This run uses the ASAP7 PDK with modified .lib files. The gates' delay, capacitance and power values were changed, so the results differ from those of the original ASAP7. The other PDK files (.lef, .gds, wire RC) are unchanged.

**src/rtl/mem_arbiter_if.sv**
```systemverilog
// Block-memory command/response bundle between a cache, the arbiter and the memory model.
// The master side issues read/write commands; the slave side answers with ready and read data.
interface mem_arbiter_if #(
    parameter int ADDR_W = 28,
    parameter int DATA_W = 128
);
    logic              read;
    logic              write;
    logic [ADDR_W-1:0] addr;
    logic [DATA_W-1:0] wdata;
    logic [DATA_W-1:0] rdata;
    logic              ready;

    modport master (output read, write, addr, wdata, input rdata, ready);
    modport slave  (input read, write, addr, wdata, output rdata, ready);
endinterface

```
**src/rtl/mem_arbiter.sv**
```systemverilog
// Round-robin arbiter sharing one 128-bit block memory port between the instruction
// cache (client 0) and the data cache (client 1); one block transaction at a time.
module mem_arbiter #(
    parameter int ADDR_W = 28,
    parameter int DATA_W = 128
) (
    input  logic          clk,
    input  logic          proc_reset,
    mem_arbiter_if.slave  c0,
    mem_arbiter_if.slave  c1,
    mem_arbiter_if.master mem
);

    typedef enum logic [1:0] {
        S_IDLE    = 2'd0,
        S_BUSY    = 2'd1,
        S_RELEASE = 2'd2
    } state_t;

    state_t            state;
    logic              last_grant;
    logic              grant_idx;

    logic              req0;
    logic              req1;
    logic              pick;
    logic              pick_write;
    logic [ADDR_W-1:0] pick_addr;
    logic [DATA_W-1:0] pick_wdata;
    logic              done;

    // Arbitration: a lone requester wins outright, a tie goes to whoever was not served last.
    always_comb begin
        // NOTE: every always_comb output is given a default first, so no path can infer a latch.
        req0       = c0.read | c0.write;
        req1       = c1.read | c1.write;
        pick       = 1'b0;
        if (req0 && req1) begin
            pick = ~last_grant;
        end else if (req1) begin
            pick = 1'b1;
        end
        pick_write = pick ? c1.write : c0.write;
        pick_addr  = pick ? c1.addr  : c0.addr;
        pick_wdata = pick ? c1.wdata : c0.wdata;
    end

    // Completion reaches only the granted client, and only while a command is outstanding.
    assign done     = (state == S_BUSY) && mem.ready;
    assign c0.ready = done && !grant_idx;
    assign c1.ready = done &&  grant_idx;
    assign c0.rdata = mem.rdata;
    assign c1.rdata = mem.rdata;

    always_ff @(posedge clk or negedge proc_reset) begin
        if (!proc_reset) begin
            state      <= S_IDLE;
            last_grant <= 1'b1;
            grant_idx  <= 1'b0;
            mem.read   <= 1'b0;
            mem.write  <= 1'b0;
            mem.addr   <= '0;
            mem.wdata  <= '0;
        end else begin
            // NOTE: sequential state uses non-blocking assignments so every flop samples pre-edge values.
            case (state)
                S_IDLE: begin
                    if (req0 || req1) begin
                        grant_idx  <= pick;
                        last_grant <= pick;
                        mem.write  <= pick_write;
                        mem.read   <= ~pick_write;
                        mem.addr   <= pick_addr;
                        mem.wdata  <= pick_wdata;
                        state      <= S_BUSY;
                    end
                end
                S_BUSY: begin
                    if (mem.ready) begin
                        mem.read  <= 1'b0;
                        mem.write <= 1'b0;
                        mem.addr  <= '0;
                        mem.wdata <= '0;
                        state     <= S_RELEASE;
                    end
                end
                // Dead cycle so the finished client can drop its registered request.
                S_RELEASE: state <= S_IDLE;
                default:   state <= S_IDLE;
            endcase
        end
    end

endmodule
```
**src/flat_wrapper.sv**
```systemverilog
// flat-port wrapper written by rule: the top's interface ports become plain ports
module mem_arbiter_flat 
#(
    parameter int ADDR_W = 28,
    parameter int DATA_W = 128
)
  (clk, proc_reset, c0_read, c0_write, c0_addr, c0_wdata, c0_rdata, c0_ready, c1_read, c1_write, c1_addr, c1_wdata, c1_rdata, c1_ready, mem_read, mem_write, mem_addr, mem_wdata, mem_rdata, mem_ready);
  mem_arbiter_if #(.ADDR_W(ADDR_W), .DATA_W(DATA_W)) c0_i ();
  mem_arbiter_if #(.ADDR_W(ADDR_W), .DATA_W(DATA_W)) c1_i ();
  mem_arbiter_if #(.ADDR_W(ADDR_W), .DATA_W(DATA_W)) mem_i ();
  input  logic clk;
  input  logic proc_reset;
  input wire logic [$bits(c0_i.read)-1:0] c0_read;
  input wire logic [$bits(c0_i.write)-1:0] c0_write;
  input wire logic [$bits(c0_i.addr)-1:0] c0_addr;
  input wire logic [$bits(c0_i.wdata)-1:0] c0_wdata;
  output wire logic [$bits(c0_i.rdata)-1:0] c0_rdata;
  output wire logic [$bits(c0_i.ready)-1:0] c0_ready;
  input wire logic [$bits(c1_i.read)-1:0] c1_read;
  input wire logic [$bits(c1_i.write)-1:0] c1_write;
  input wire logic [$bits(c1_i.addr)-1:0] c1_addr;
  input wire logic [$bits(c1_i.wdata)-1:0] c1_wdata;
  output wire logic [$bits(c1_i.rdata)-1:0] c1_rdata;
  output wire logic [$bits(c1_i.ready)-1:0] c1_ready;
  output wire logic [$bits(mem_i.read)-1:0] mem_read;
  output wire logic [$bits(mem_i.write)-1:0] mem_write;
  output wire logic [$bits(mem_i.addr)-1:0] mem_addr;
  output wire logic [$bits(mem_i.wdata)-1:0] mem_wdata;
  input wire logic [$bits(mem_i.rdata)-1:0] mem_rdata;
  input wire logic [$bits(mem_i.ready)-1:0] mem_ready;
  assign c0_i.read = c0_read;
  assign c0_i.write = c0_write;
  assign c0_i.addr = c0_addr;
  assign c0_i.wdata = c0_wdata;
  assign c0_rdata = c0_i.rdata;
  assign c0_ready = c0_i.ready;
  assign c1_i.read = c1_read;
  assign c1_i.write = c1_write;
  assign c1_i.addr = c1_addr;
  assign c1_i.wdata = c1_wdata;
  assign c1_rdata = c1_i.rdata;
  assign c1_ready = c1_i.ready;
  assign mem_read = mem_i.read;
  assign mem_write = mem_i.write;
  assign mem_addr = mem_i.addr;
  assign mem_wdata = mem_i.wdata;
  assign mem_i.rdata = mem_rdata;
  assign mem_i.ready = mem_ready;
  mem_arbiter #(.ADDR_W(ADDR_W), .DATA_W(DATA_W)) u_core (.clk(clk), .proc_reset(proc_reset), .c0(c0_i), .c1(c1_i), .mem(mem_i));
endmodule
```
**config.mk**
```make
export PLATFORM = asap7
export DESIGN_NAME = mem_arbiter_flat
export DESIGN_NICKNAME = d
export VERILOG_FILES = /design/src/rtl/mem_arbiter_if.sv /design/src/rtl/mem_arbiter.sv /design/src/flat_wrapper.sv
export SDC_FILE = /design/constraint.sdc
export NUM_CORES = 1
export LEC_CHECK = 0
export BC_NLDM_LIB_FILES = /design/modified/asap7sc7p5t_AO_RVT_FF_nldm_211120.lib /design/modified/asap7sc7p5t_INVBUF_RVT_FF_nldm_220122.lib /design/modified/asap7sc7p5t_OA_RVT_FF_nldm_211120.lib /design/modified/asap7sc7p5t_SIMPLE_RVT_FF_nldm_211120.lib /design/modified/asap7sc7p5t_SEQ_RVT_FF_nldm_220123.lib
export BUFFER_PORTS_ARGS = -buffer_cell BUFx2_ASAP7_75t_R
export CAP_MARGIN = 10
export CORE_AREA = 1 1 28.9 29.1
export CORNER = BC
export DETAILED_ROUTE_END_ITERATION = 10
export DIE_AREA = 0 0 29.9 30.1
export GPL_ROUTABILITY_DRIVEN = 0
export GPL_TIMING_DRIVEN = 0
export SLEW_MARGIN = 20
export SYNTH_ARGS = -nofsm -noshare
export SYNTH_HDL_FRONTEND = slang
export SYNTH_SLANG_ARGS = --single-unit
```
**constraint.sdc**
```tcl
# times in ps, capacitances in fF
create_clock -name clk -period 570 [get_ports clk]
set_input_delay 85.5 -clock clk [delete_from_list [all_inputs] [get_ports clk]]
set_output_delay 85.5 -clock clk [all_outputs]
set_load 2 [all_outputs]
```
**asap7_excerpts/config.mk**
```make
# Some lines of asap7/config.mk
# A value set with ?= is a default, which the design's own settings replace.
export DONT_USE_CELLS          = *x1p*_ASAP7* *xp*_ASAP7*
export DONT_USE_CELLS          += SDF* ICG*
export MIN_ROUTING_LAYER       ?= M2
export MIN_CLK_ROUTING_LAYER   ?= M4
export MAX_ROUTING_LAYER       ?= M7
```
**asap7_excerpts/tech.lef**
```lef
# Some lines of asap7/lef/asap7_tech_1x_201209.lef
LAYER M1
  TYPE ROUTING ;
  DIRECTION VERTICAL ;
  PITCH 0.036 ;
  WIDTH 0.018 ;
END M1
LAYER M2
  TYPE ROUTING ;
  DIRECTION HORIZONTAL ;
  WIDTH 0.018 ;
  PITCH 0.045 0.036 ;
END M2
LAYER M3
  TYPE ROUTING ;
  DIRECTION VERTICAL ;
  PITCH 0.036 ;
  WIDTH 0.018 ;
END M3
LAYER M4
  TYPE ROUTING ;
  DIRECTION HORIZONTAL ;
  PITCH 0.048 ;
  WIDTH 0.024 ;
END M4
LAYER M5
  TYPE ROUTING ;
  DIRECTION VERTICAL ;
  PITCH 0.048 ;
  WIDTH 0.024 ;
END M5
LAYER M6
  TYPE ROUTING ;
  DIRECTION HORIZONTAL ;
  PITCH 0.064 ;
  WIDTH 0.032 ;
END M6
LAYER M7
  TYPE ROUTING ;
  DIRECTION VERTICAL ;
  PITCH 0.064 ;
  WIDTH 0.032 ;
  TYPE ROUTING ;
  DIRECTION VERTICAL ;
END M7
# Some lines of asap7/lef/asap7sc7p5t_28_R_1x_220121a.lef
SITE asap7sc7p5t
  CLASS CORE ;
  SIZE 0.054 BY 0.270 ;
END asap7sc7p5t
```
**asap7_excerpts/setRC.tcl**
```tcl
# Some lines of asap7/setRC.tcl
# kohm/um and fF/um, for estimates until the routed wires are extracted.
set_layer_rc -layer M2 -resistance 4.62311E-02 -capacitance 1.84542E-01
set_layer_rc -layer M3 -resistance 3.63251E-02 -capacitance 1.53955E-01
set_layer_rc -layer M4 -resistance 2.03083E-02 -capacitance 1.89434E-01
set_layer_rc -layer M5 -resistance 1.93005E-02 -capacitance 1.71593E-01
set_layer_rc -layer M6 -resistance 1.18619E-02 -capacitance 1.76146E-01
set_layer_rc -layer M7 -resistance 1.25311E-02 -capacitance 1.47030E-01
set_wire_rc -signal -resistance 3.23151E-02 -capacitance 1.73323E-01
set_wire_rc -clock -resistance 5.13971E-02 -capacitance 1.44549E-01
```
**asap7_excerpts/modified/cells.lib**
```liberty
/* modified .lib: these are not the original PDK's values */
/* An excerpt, not the whole library; the values are the modified ones that the flow read. It holds,
   for a selection of cell families, the type with the most instances after synthesis of run 1. It
   also covers part of the worst setup path after layout of run 1. Some of that path's arcs have
   their delay table, with only the index points near the path's slews and loads. Further tables are
   examples, with their first few index points only. Units and nominal conditions, the same in each
   file, are given once. Other cells, attributes and tables are omitted. */
/* /design/modified/asap7sc7p5t_AO_RVT_FF_nldm_211120.lib (modified) */
library (asap7sc7p5t_AO_RVT_FF_nldm_211120) {
  delay_model : table_lookup;
  capacitive_load_unit (1,ff);
  leakage_power_unit : "1pW";
  time_unit : "1ps";
  voltage_unit : "1V";
  nom_voltage : 0.77;
  lu_table_template (delay_template_7x7_x1) {
    variable_1 : input_net_transition;
    variable_2 : total_output_net_capacitance;
  }
  cell (AO32x1_ASAP7_75t_R) {
    area : 0.11664;
    leakage_power () {
      value : 60.787;
    }
    pin (Y) {
      direction : output;
      function : "(A1 * A2 * A3) + (B1 * B2)";
      timing () {
        related_pin : "A1";
        timing_sense : positive_unate;
        timing_type : combinational;
        cell_rise (delay_template_7x7_x1) {
          index_1 ("5, 10");
          index_2 ("0.72, 1.44");
          values ( \
            "21.8871, 25.3801", \
            "23.6544, 27.1397" \
          );
        }
      }
    }
    pin (A1) {
      direction : input;
      capacitance : 0.817222;
    }
    pin (A2) {
      direction : input;
      capacitance : 0.690513;
    }
    pin (A3) {
      direction : input;
      capacitance : 0.760649;
    }
    pin (B1) {
      direction : input;
      capacitance : 0.714286;
    }
    pin (B2) {
      direction : input;
      capacitance : 0.651341;
    }
  }
}
/* /design/modified/asap7sc7p5t_INVBUF_RVT_FF_nldm_220122.lib (modified) */
library (asap7sc7p5t_INVBUF_RVT_FF_nldm_211120) {
  lu_table_template (delay_template_7x7_x1) {
    variable_1 : input_net_transition;
    variable_2 : total_output_net_capacitance;
  }
  power_lut_template (power_template_7x7_x1) {
    variable_1 : input_transition_time;
    variable_2 : total_output_net_capacitance;
  }
  cell (BUFx2_ASAP7_75t_R) {
    area : 0.0729;
    leakage_power () {
      value : 91.3275;
    }
    pin (Y) {
      direction : output;
      function : "A";
      timing () {
        related_pin : "A";
        timing_sense : positive_unate;
        timing_type : combinational;
        cell_rise (delay_template_7x7_x1) {
          index_1 ("10, 20");
          index_2 ("1.44, 2.88, 5.76, 11.52");
          values ( \
            "16.9625, 19.6846, 24.5269, 33.682", \
            "20.1871, 22.8922, 27.7222, 36.8761" \
          );
        }
      }
      internal_power () {
        related_pin : "A";
        rise_power (power_template_7x7_x1) {
          index_1 ("5, 10, 20");
          index_2 ("1.44, 2.88");
          values ( \
            "0.254597, 0.266216", \
            "0.246976, 0.257093", \
            "0.240506, 0.247574" \
          );
        }
      }
    }
    pin (A) {
      direction : input;
      capacitance : 0.767466;
    }
  }
  cell (INVx1_ASAP7_75t_R) {
    area : 0.04374;
    leakage_power () {
      value : 18.5912;
    }
    pin (Y) {
      direction : output;
      function : "!A";
      timing () {
        related_pin : "A";
        timing_sense : negative_unate;
        timing_type : combinational;
        cell_rise (delay_template_7x7_x1) {
          index_1 ("40, 80");
          index_2 ("2.88, 5.76");
          values ( \
            "35.806, 51.1164", \
            "48.1979, 68.8095" \
          );
        }
      }
    }
    pin (A) {
      direction : input;
      capacitance : 0.752088;
    }
  }
}
/* /design/modified/asap7sc7p5t_OA_RVT_FF_nldm_211120.lib (modified) */
library (asap7sc7p5t_OA_RVT_FF_nldm_211120) {
  lu_table_template (delay_template_7x7_x1) {
    variable_1 : input_net_transition;
    variable_2 : total_output_net_capacitance;
  }
  cell (OAI21x1_ASAP7_75t_R) {
    area : 0.11664;
    leakage_power () {
      value : 60.4392;
    }
    pin (Y) {
      direction : output;
      function : "(!A1 * !A2) + (!B)";
      timing () {
        related_pin : "A1";
        timing_sense : negative_unate;
        timing_type : combinational;
        cell_rise (delay_template_7x7_x1) {
          index_1 ("5, 10, 20");
          index_2 ("0.72, 1.44");
          values ( \
            "8.99644, 11.2572", \
            "10.7728, 12.9982", \
            "13.7374, 16.4899" \
          );
        }
      }
    }
    pin (A1) {
      direction : input;
      capacitance : 1.62337;
    }
    pin (A2) {
      direction : input;
      capacitance : 1.41339;
    }
    pin (B) {
      direction : input;
      capacitance : 1.80635;
    }
  }
}
/* /design/modified/asap7sc7p5t_SIMPLE_RVT_FF_nldm_211120.lib (modified) */
library (asap7sc7p5t_SIMPLE_RVT_FF_nldm_250407) {
  lu_table_template (delay_template_7x7) {
    variable_1 : input_net_transition;
    variable_2 : total_output_net_capacitance;
  }
  power_lut_template (power_template_7x7) {
    variable_1 : input_transition_time;
    variable_2 : total_output_net_capacitance;
  }
  cell (AND2x2_ASAP7_75t_R) {
    area : 0.08748;
    pin (Y) {
      direction : output;
      function : "(A * B)";
      timing () {
        related_pin : "B";
        timing_sense : positive_unate;
        timing_type : combinational;
        cell_rise (delay_template_7x7) {
          index_1 ("20, 40, 80");
          index_2 ("1.44, 2.88");
          values ( \
            "23.716, 26.89", \
            "28.194, 31.4321", \
            "34.0195, 37.3169" \
          );
        }
      }
    }
    pin (A) {
      direction : input;
      capacitance : 0.808704;
    }
    pin (B) {
      direction : input;
      capacitance : 0.825126;
    }
  }
  cell (AND4x1_ASAP7_75t_R) {
    area : 0.10206;
    cell_leakage_power : 51.7216;
    leakage_power () {
      value : 51.7216;
    }
    pin (Y) {
      direction : output;
      function : "(A * B * C * D)";
      internal_power () {
        related_pin : "D";
        rise_power (power_template_7x7) {
          index_1 ("5, 10, 20");
          index_2 ("0.72, 1.44, 2.88");
          values ( \
            "0.47307, 0.482031, 0.496816", \
            "0.460911, 0.469701, 0.48389", \
            "0.448012, 0.455603, 0.468485" \
          );
        }
      }
    }
    pin (A) {
      direction : input;
      capacitance : 0.940354;
    }
    pin (B) {
      direction : input;
      capacitance : 0.877818;
    }
    pin (C) {
      direction : input;
      capacitance : 0.875319;
    }
    pin (D) {
      direction : input;
      capacitance : 0.90098;
    }
  }
  cell (NAND2x1_ASAP7_75t_R) {
    area : 0.08748;
    cell_leakage_power : 37.9719;
    leakage_power () {
      value : 37.9719;
    }
    pin (Y) {
      direction : output;
      function : "(!A) + (!B)";
      timing () {
        related_pin : "A";
        timing_sense : negative_unate;
        timing_type : combinational;
        cell_rise (delay_template_7x7) {
          index_1 ("5, 10");
          index_2 ("0.72, 1.44");
          values ( \
            "12.7957, 16.0994", \
            "15.5001, 18.8235" \
          );
        }
      }
    }
    pin (A) {
      direction : input;
      capacitance : 1.06819;
    }
    pin (B) {
      direction : input;
      capacitance : 1.06974;
    }
  }
  cell (NOR2x1_ASAP7_75t_R) {
    area : 0.08748;
    cell_leakage_power : 30.2761;
    leakage_power () {
      value : 30.2761;
    }
    pin (Y) {
      direction : output;
      function : "(!A * !B)";
      timing () {
        related_pin : "A";
        timing_sense : negative_unate;
        timing_type : combinational;
        cell_rise (delay_template_7x7) {
          index_1 ("5, 10");
          index_2 ("0.72, 1.44, 2.88");
          values ( \
            "6.93307, 8.86336, 12.6387", \
            "8.1784, 10.1703, 13.9646" \
          );
        }
      }
    }
    pin (A) {
      direction : input;
      capacitance : 1.51432;
    }
    pin (B) {
      direction : input;
      capacitance : 1.53482;
    }
  }
  cell (OR3x1_ASAP7_75t_R) {
    area : 0.08748;
    pin (Y) {
      direction : output;
      function : "(A) + (B) + (C)";
      timing () {
        related_pin : "B";
        timing_sense : positive_unate;
        timing_type : combinational;
        cell_fall (delay_template_7x7) {
          index_1 ("20, 40");
          index_2 ("1.44, 2.88, 5.76, 11.52");
          values ( \
            "47.0573, 55.0703, 68.9757, 94.7005", \
            "53.8193, 62.0947, 76.2517, 102.121" \
          );
        }
      }
    }
    pin (A) {
      direction : input;
      capacitance : 0.92171;
    }
    pin (B) {
      direction : input;
      capacitance : 0.864594;
    }
    pin (C) {
      direction : input;
      capacitance : 0.911238;
    }
  }
  cell (OR3x2_ASAP7_75t_R) {
    area : 0.10206;
    cell_leakage_power : 71.8555;
    leakage_power () {
      value : 71.8555;
    }
    pin (Y) {
      direction : output;
      function : "(A) + (B) + (C)";
    }
    pin (A) {
      direction : input;
      capacitance : 0.922945;
    }
    pin (B) {
      direction : input;
      capacitance : 0.864519;
    }
    pin (C) {
      direction : input;
      capacitance : 0.907205;
    }
  }
  cell (TIEHIx1_ASAP7_75t_R) {
    area : 0.04374;
    cell_leakage_power : 0.648635;
    leakage_power () {
      value : 0.648635;
    }
    pin (H) {
      direction : output;
      function : "1";
    }
  }
}
/* /design/modified/asap7sc7p5t_SEQ_RVT_FF_nldm_220123.lib (modified) */
library (asap7sc7p5t_SEQ_RVT_FF_nldm_220123) {
  lu_table_template (delay_template_7x7) {
    variable_1 : input_net_transition;
    variable_2 : total_output_net_capacitance;
  }
  power_lut_template (passive_power_template_7x1) {
    variable_1 : input_transition_time;
  }
  cell (DFFASRHQNx1_ASAP7_75t_R) {
    area : 0.37908;
    leakage_power () {
      value : 127.75;
    }
    pin (QN) {
      direction : output;
      function : "IQN";
      timing () {
        related_pin : "CLK";
        timing_sense : non_unate;
        timing_type : rising_edge;
        cell_rise (delay_template_7x7) {
          index_1 ("10, 20, 40");
          index_2 ("2.88, 5.76, 11.52");
          values ( \
            "48.3117, 58.0845, 74.7495", \
            "51.0465, 60.8223, 77.481", \
            "55.0141, 64.7892, 81.4411" \
          );
        }
      }
    }
    pin (CLK) {
      direction : input;
      capacitance : 0.72957;
      internal_power () {
        when : "(!D * !RESETN * !SETN * !QN)";
        rise_power (passive_power_template_7x1) {
          index_1 ("5, 10");
          values ( \
            "0.558615, 0.550532" \
          );
        }
      }
    }
    pin (D) {
      direction : input;
      capacitance : 0.903972;
    }
    pin (RESETN) {
      direction : input;
      capacitance : 1.16422;
    }
    pin (SETN) {
      direction : input;
      capacitance : 1.68847;
    }
    ff (IQN,IQNN) {
      clear : "!SETN";
      clocked_on : "CLK";
      next_state : "!D";
      preset : "!RESETN";
    }
  }
}
```
The following results are with the modified .lib, not the original.
Use of the excerpt's cells after synthesis of run 1.
Instances and area: BUFx2 (number 381, area 27.775 um^2); AND4x1 (number 312, area 31.843 um^2); DFFASRHQNx1 (number 162, area 61.411 um^2); INVx1 (number 162, area 7.086 um^2); OR3x2 (number 96, area 9.798 um^2); OR3x1 (number 63, area 5.511 um^2); AND2x2 (number 5, area 0.437 um^2); NAND2x1 (number 3, area 0.262 um^2); AO32x1 (number 2, area 0.233 um^2); OAI21x1 (number 1, area 0.117 um^2); NOR2x1 (number 1, area 0.087 um^2); TIEHIx1 (number 1, area 0.044 um^2); types not in the excerpt (10) (number 176, area 15.542 um^2); total (number 1365, area 160.147 um^2).

Cell delays on the worst setup path of the routed design of run 1. With extracted wires. A load is pins plus wire; the timer also models wire resistance, so a delay can differ from the table's value at that load.

Kind: reg2out. Launch clock arrival: 84.8 ps.

Arc by arc: DFFASRHQNx1 (arc CLK -> QN, edge in and out rise -> rise, input wire delay 0.0 ps, input transition 16.2 ps, fanout 4, load capacitance 4.76 fF, cell delay 56.2 ps, arrival at the output 141.0 ps); INVx2 (arc A -> Y, edge in and out rise -> fall, input wire delay 0.6 ps, input transition 40.4 ps, fanout 2, load capacitance 1.82 fF, cell delay 16.4 ps, arrival at the output 158.0 ps); OR3x1 (arc B -> Y, edge in and out fall -> fall, input wire delay 0.1 ps, input transition 21.3 ps, fanout 5, load capacitance 4.58 fF, cell delay 63.5 ps, arrival at the output 221.6 ps); INVx1 (arc A -> Y, edge in and out fall -> rise, input wire delay 0.2 ps, input transition 54.5 ps, fanout 4, load capacitance 5.00 fF, cell delay 52.4 ps, arrival at the output 274.2 ps); AND2x2 (arc B -> Y, edge in and out rise -> rise, input wire delay 1.2 ps, input transition 71.9 ps, fanout 1, load capacitance 0.84 fF, cell delay 31.5 ps, arrival at the output 306.8 ps); BUFx2 (arc A -> Y, edge in and out rise -> rise, input wire delay 0.1 ps, input transition 10.6 ps, fanout 1, load capacitance 4.33 fF, cell delay 21.7 ps, arrival at the output 328.6 ps).

Data arrival time: 330.2 ps. Data required time: 484.5 ps. Setup slack: 154.3 ps.

The following results are with the modified .lib, not the original.
==> results.sh, run 1 <==
export IMPL_rrSetupSlack_ps=252
export IMPL_r2r_end="u_core.mem.wdata[88]"
export IMPL_period_needed_ps=415.7
export IMPL_initial_utilization_pct=20.67
export IMPL_htreeDepth=4
export IMPL_p_per_area_nw_per_um2=17480
export IMPL_placed_area_um2=229.6
export IMPL_cp_arrival_ps=330
export IMPL_yosys_warnings=1
export IMPL_cts_root_buf="BUFx8"
export IMPL_dr_first_iter_drc_count=363
export IMPL_wire_per_inst_um=2.853
export IMPL_final_cell_mix="1115 x BUFx2, 312 x AND4x1, 163 x INVx1, 162 x DFFASRHQNx1, 162 x TIEHIx1"
export IMPL_syn_cell_area_um2=160.1
export IMPL_grt_pass1_wl_mm=9.861
export IMPL_cts_setup_buffers=0
export IMPL_crit_slowest_cell="OR3x1"
export IMPL_synth_seq_cells=162
export IMPL_relSlewSlack_pct=46.93
export IMPL_std_cell_rows=103
export IMPL_postRouteWirelength_mm=7.286
export IMPL_cpPeakStageDelay_ps=64
export IMPL_path_cells="INVx2 -> OR3x1 -> INVx1 -> AND2x2 -> BUFx2"
export IMPL_detail_route_antenna_nets=0
export IMPL_reg2reg_depth=6
export IMPL_cts_buffers=17
export IMPL_io_pins=863
export IMPL_setup_slack_ps=154.3
export IMPL_clkLatencyLatePin_ps=85
export IMPL_die_h_um=30.10
export IMPL_syn_inst=1365
export IMPL_post_route_period_util_pct=72.94
export IMPL_vias=17175
export IMPL_async_flop_share_pct=100.0
export IMPL_maxSlewViolCount=0
export IMPL_outcome="finished clean"
export IMPL_cts_resized=0
export IMPL_grt_max_degree=54
export IMPL_reg2reg_from="u_core.state[1]"
export IMPL_maxCapViolations=0
export IMPL_final_common_cell="BUFx2"
export IMPL_skew_ps=8.058
export IMPL_critPathMaxFanout=5
export IMPL_first_pass_iters=4
export IMPL_yosys_most_used_dff="DFFASRHQNx1"
export IMPL_synthToLayoutAreaGrowth_pct=48.09
export IMPL_fill_cells=3850
export IMPL_die_width_um=29.90
export IMPL_hp_class="input port to async pin"
export IMPL_crit_type="register to output pin"
export IMPL_fin_tns_setup_ps=0
export IMPL_io_buffers=734
export IMPL_hold_buffers=1
export IMPL_p_leak_nw=117.4
export IMPL_nets=2730
export IMPL_grt_pass1_vias=15648
export IMPL_peakVddDrop_v=0.005712
export IMPL_avgSynthCellArea_um2=0.1173
export IMPL_cp_start_kind="register"
export IMPL_via_per_inst=6.725
export IMPL_fmax_ghz=2.405
export IMPL_die_area_um2=900.0
export IMPL_grt_total_usage_pct=9.254
export IMPL_whs_ps=17.81
export IMPL_seq_area_frac_synth_pct=38.35
export IMPL_final_layout_size_suffix_gt1_share_pct=55.23
export IMPL_synthDistinctLibCells=22
export IMPL_endpoint_kind="output pin"
export IMPL_cts_tree="done"
export IMPL_rsz0062_at_grt="no"
export IMPL_globalRouteOverflowTotal=0
export IMPL_core_area_um2=774.9
export IMPL_post_route_cell_area_um2=237.2
export IMPL_required_ps=485
export IMPL_ctsLongestPathBuffers=2
export IMPL_cts_sinks=162
export IMPL_pre_cts_ws_ps=183.2
export IMPL_antenna_cells=0
export IMPL_finalHoldViolCount=0
export IMPL_drc=0
export IMPL_worst_pin_slew_ps=169.8
export IMPL_setup_viol=0
export IMPL_dp_hpwl_mm=5.919
export IMPL_cts_clk_slew_worst_paths_ps=16
[where the power goes]
part	switching, mW	internal, mW	total [mW]
Sequential	0.0671	1.16	1.22
Combinational	1.22	1.08	2.30
Clock	0.278	0.342	0.620
[registers in the layout, indices dropped and copies added, names as in the netlist]
signal             count
u_core.mem.read        1
u_core.mem.write       1
u_core.last_grant      1
u_core.grant_idx       1
u_core.state           2
u_core.mem.wdata     128
u_core.mem.addr       28
[critical path, delay by kind of cell (launching register included)]
kind	cells	cell delay, ps
buffers and inverters	3	90
AND/OR/NAND/NOR	2	95
flip-flops	1	56
[kinds of logic (layout without fill, tap and decap cells)]
| logic type | after synthesis | count (layout) | synth area share (%) |
|---|---|---|---|
| AOI/OAI and AO/OA | 6 | 6 | 0.4279 |
| buffers and inverters | 556 | 1326 | 22.48 |
| DFF | 162 | 162 | 38.35 |
| other | 1 | 162 | 0.02731 |
| and+or+nand+nor | 640 | 640 | 38.72 |
[routing by layer]
layer	track usage, %	up-vias	wire, µm
M2	19.08	8647	2473
M5	6.208	0	849
M6	0	0	0
M4	5.410	623	1056
M7	0	-	0
M3	15.63	1729	2906
M1	-	6176	-
[stage by stage]
| stage | instances | utilization (%) | power (mW) |
|---|---|---|---|
| 4_1_cts | 2554 | 30.61 | 4.161 |
| 6_report | 2554 | 30.61 | 4.145 |
| 5_1_grt | 2554 | 30.61 | 4.260 |
| 2_1_floorplan | 1526 | - | 2.947 |
| 3_5_place_dp | 2521 | 29.63 | 3.554 |
| 3_3_place_gp | 2518 | 29.45 | 3.555 |
[final cells by class]
cell class	count	area [µm²]	area share, %
buffer	393	28.85	12.17
clock buffer	17	5.307	2.238
clock inverter	15	2.143	0.9037
inverter	163	7.144	3.012
multi-input combinational	646	62.69	26.44
sequential	162	61.41	25.89
tap	258	7.523	3.172
tie	162	7.086	2.988
timing repair buffer	738	55.00	23.19
[synth_stat cells (2+ instances only)]
master	number	area, µm²
OR3x2	96	9.798
AO32x1	2	0.2333
AND3x1	156	13.65
BUFx3	11	0.9623
OR2x2	2	0.1750
NAND2x1	3	0.2624
INVx1	162	7.086
OR3x1	63	5.511
AND4x1	312	31.84
DFFASRHQNx1	162	61.41
AND2x2	5	0.4374
BUFx2	381	27.77
[how the worst max path moves through the flow]
stage	from	to	slack, ps	depth (start not counted)
after global routing	u_core.state[1]	c0_ready	138	5
final	u_core.state[1]	c1_ready	154	5
after floorplan	c1_read	u_core.mem.wdata[100]	257	7
after global placement	proc_reset	u_core.last_grant	10	1
after CTS	u_core.state[1]	c0_ready	146	5
after detailed placement	c0_read	u_core.mem.write	183	8
Note: power is estimated with default switching activity, not from simulation.
==> run 2: changes to the inputs <==
- CORE_AREA: 1 1 28.9 29.1 -> 1 1 28.4 28.6
- DIE_AREA: 0 0 29.9 30.1 -> 0 0 29.4 29.6
- clock period: 570 -> 425 ps (I/O delays scaled with it)
The following results are with the modified .lib, not the original.
==> run 2 against run 1 <==
  * Non-clock buffer count shrank 1
  * Sequential share of layout area barely moved
  * Sequential power rose by 34%
  * Critical endpoint is now c0_ready
  * Largest power group unchanged
==> results.sh, run 2 (synthesized netlist as in run 1, its figures left out) <==
export IMPL_dp_hpwl_mm=5.851
export IMPL_hp_class="input port to async pin"
export IMPL_fmax_ghz=2.618
export IMPL_critPathCapture="c0_ready"
export IMPL_worst_pin_slew_ps=184.2
export IMPL_cts_buffers=17
export IMPL_grt_pass1_vias=15597
export IMPL_pre_cts_ws_ps=62.44
export IMPL_post_route_cell_area_um2=237.0
export IMPL_first_pass_iters=4
export IMPL_drc=0
export IMPL_period_needed_ps=382.0
export IMPL_vias=17343
export IMPL_regMostFlops="u_core.mem.wdata"
export IMPL_std_cell_rows=101
export IMPL_htreeDepth=4
export IMPL_route_m4_wl_mm=1.027
export IMPL_top_regs="u_core.mem.wdata x128, u_core.mem.addr x28, u_core.state x2"
export IMPL_instances_no_fill=2548
export IMPL_critPathLaunch="u_core.state[1]"
export IMPL_setup_viol=0
export IMPL_power_mw=5.540
export IMPL_cp_arrival_ps=318
export IMPL_synthToLayoutAreaGrowth_pct=48.02
export IMPL_antenna_cells=0
export IMPL_required_ps=361
export IMPL_p_per_area_nw_per_um2=23370
export IMPL_relSlewSlack_pct=42.43
export IMPL_setup_slack_ps=42.98
export IMPL_netSwitchingPower_mw=2.091
export IMPL_ctsLongestPathBuffers=2
export IMPL_rrSetupSlack_ps=101
export IMPL_seq_power_share_pct=29.6
export IMPL_skew_ps=8.033
export IMPL_cts_sinks=162
export IMPL_wl_m3_mm=2.875
export IMPL_core_area_um2=745.1
export IMPL_post_route_period_util_pct=89.89
export IMPL_cts_setup_buffers=0
export IMPL_clkLatencyLatePin_ps=85
export IMPL_cts_tree="done"
export IMPL_power_frac_comb_pct=55.6
export IMPL_dp_cells=2515
export IMPL_postRouteWirelength_mm=7.170
export IMPL_switching_share_pct=37.75
export IMPL_nets=2729
export IMPL_grt_pass1_wl_mm=9.772
export IMPL_grt_total_usage_pct=9.410
export IMPL_outcome="finished clean"
export IMPL_io_buffers=734
export IMPL_fill_cells=3837
export IMPL_reg2reg_depth=6
export IMPL_p_leak_nw=116.9
export IMPL_crit_type="register to output pin"
export IMPL_final_layout_size_suffix_gt1_share_pct=55.16
export IMPL_reg2reg_from="u_core.state[1]"
export IMPL_crit_slowest_cell="OR3x1"
export IMPL_grt_max_degree=58
export IMPL_critPathMaxFanout=5
export IMPL_dr_first_iter_drc_count=350
export IMPL_cts_root_buf="BUFx8"
export IMPL_r2r_end="u_core.mem.wdata[88]"
export IMPL_maxCapViolations=0
export IMPL_globalRouteOverflowTotal=0
export IMPL_path_cells="INVx2 -> OR3x1 -> INVx1 -> AND2x2 -> BUFx2"
export IMPL_die_width_um=29.40
export IMPL_largest_register_ffs=128
export IMPL_drt_m2_wl_mm=2.465
export IMPL_power_frac_clock_pct=14.7
export IMPL_cpPeakStageDelay_ps=64
export IMPL_intPower_mw=3.449
export IMPL_io_pins=863
export IMPL_maxSlewViolCount=0
export IMPL_rsz0062_at_grt="no"
export IMPL_die_area_um2=870.2
export IMPL_cts_clk_slew_worst_paths_ps=17
export IMPL_detail_route_antenna_nets=0
export IMPL_finalHoldViolCount=0
export IMPL_final_cell_mix="1115 x BUFx2, 312 x AND4x1, 164 x INVx1, 162 x DFFASRHQNx1, 162 x TIEHIx1"
export IMPL_initial_utilization_pct=21.49
export IMPL_peakVddDrop_v=0.007249
export IMPL_cp_start_kind="register"
export IMPL_endpoint_kind="output pin"
export IMPL_wire_per_inst_um=2.814
export IMPL_die_h_um=29.60
export IMPL_placed_area_um2=229.1
export IMPL_final_common_cell="BUFx2"
export IMPL_via_per_inst=6.807
==> run 2: cell count changes in the layout (fill, tap and decap cells not counted), sizes merged <==
cell / previous run / this run
CKINVDC: 4 / 6
INV: 174 / 172
BUF: 1148 / 1147
==> run 2: worst min path at each step <==
stage | startpoint | depth (start not counted) | endpoint | slack [ps]
global placement | u_core.mem.read | 2 | u_core.mem.read | 66
CTS | proc_reset | 2 | u_core.mem.wdata[37] | 4
global route | proc_reset | 2 | u_core.mem.wdata[37] | 4
floorplan | proc_reset | 0 | u_core.last_grant | 38
detailed placement | u_core.mem.read | 2 | u_core.mem.read | 65
finish | proc_reset | 2 | u_core.mem.wdata[37] | 4
==> run 2: power by group through the flow <==
stage	Sequential, mW	Clock [mW]	Combinational, mW
detailed placement	1.67	0	3.09
CTS	1.64	0.831	3.09
global placement	1.68	0	3.08
floorplan	1.66	0	2.29
global route	1.65	0.848	3.19
finish	1.64	0.817	3.08
==> run 2: layer usage <==
layer | track usage, % | share of wire, %
M3 | 16.04 | 40
M5 | 5.841 | 11
M6 | 0 | 0
M2 | 20.08 | 34
M7 | 0 | 0
M4 | 5.080 | 14
==> run 2: metrics by stage <==
step	hold slack (ps)	utilization, %	TNS (ps)
after floorplan	37.70	-	0
after global placement	66.37	30.61	-450.2
after detailed placement	65.05	30.74	0
after CTS	3.521	31.81	0
after global routing	4.297	31.81	0
final	4.172	31.81	0
==> run 2: timing repair <==
item,4_1_cts,5_1_grt
resized for setup,0,0
hold buffers,1,0
hold endpoints to repair,42,0
==> run 2: layout make-up <==
type / count / area, µm² / area share, %
Tap cell: 253 / 7.377 / 3.112
Inverter: 163 / 7.144 / 3.014
Timing Repair Buffer: 737 / 54.56 / 23.02
Sequential cell: 162 / 61.41 / 25.91
Clock buffer: 17 / 5.307 / 2.239
Buffer: 393 / 28.85 / 12.17
Clock inverter: 15 / 2.610 / 1.101
Multi-Input combinational cell: 646 / 62.69 / 26.45
Tie cell: 162 / 7.086 / 2.989
==> run 2: critical path: cells and delay by family (launching register included) <==
family | cells | cell delay, ps
AND/OR/NAND/NOR | 2 | 95
flip-flops | 1 | 55
buffers and inverters | 3 | 82
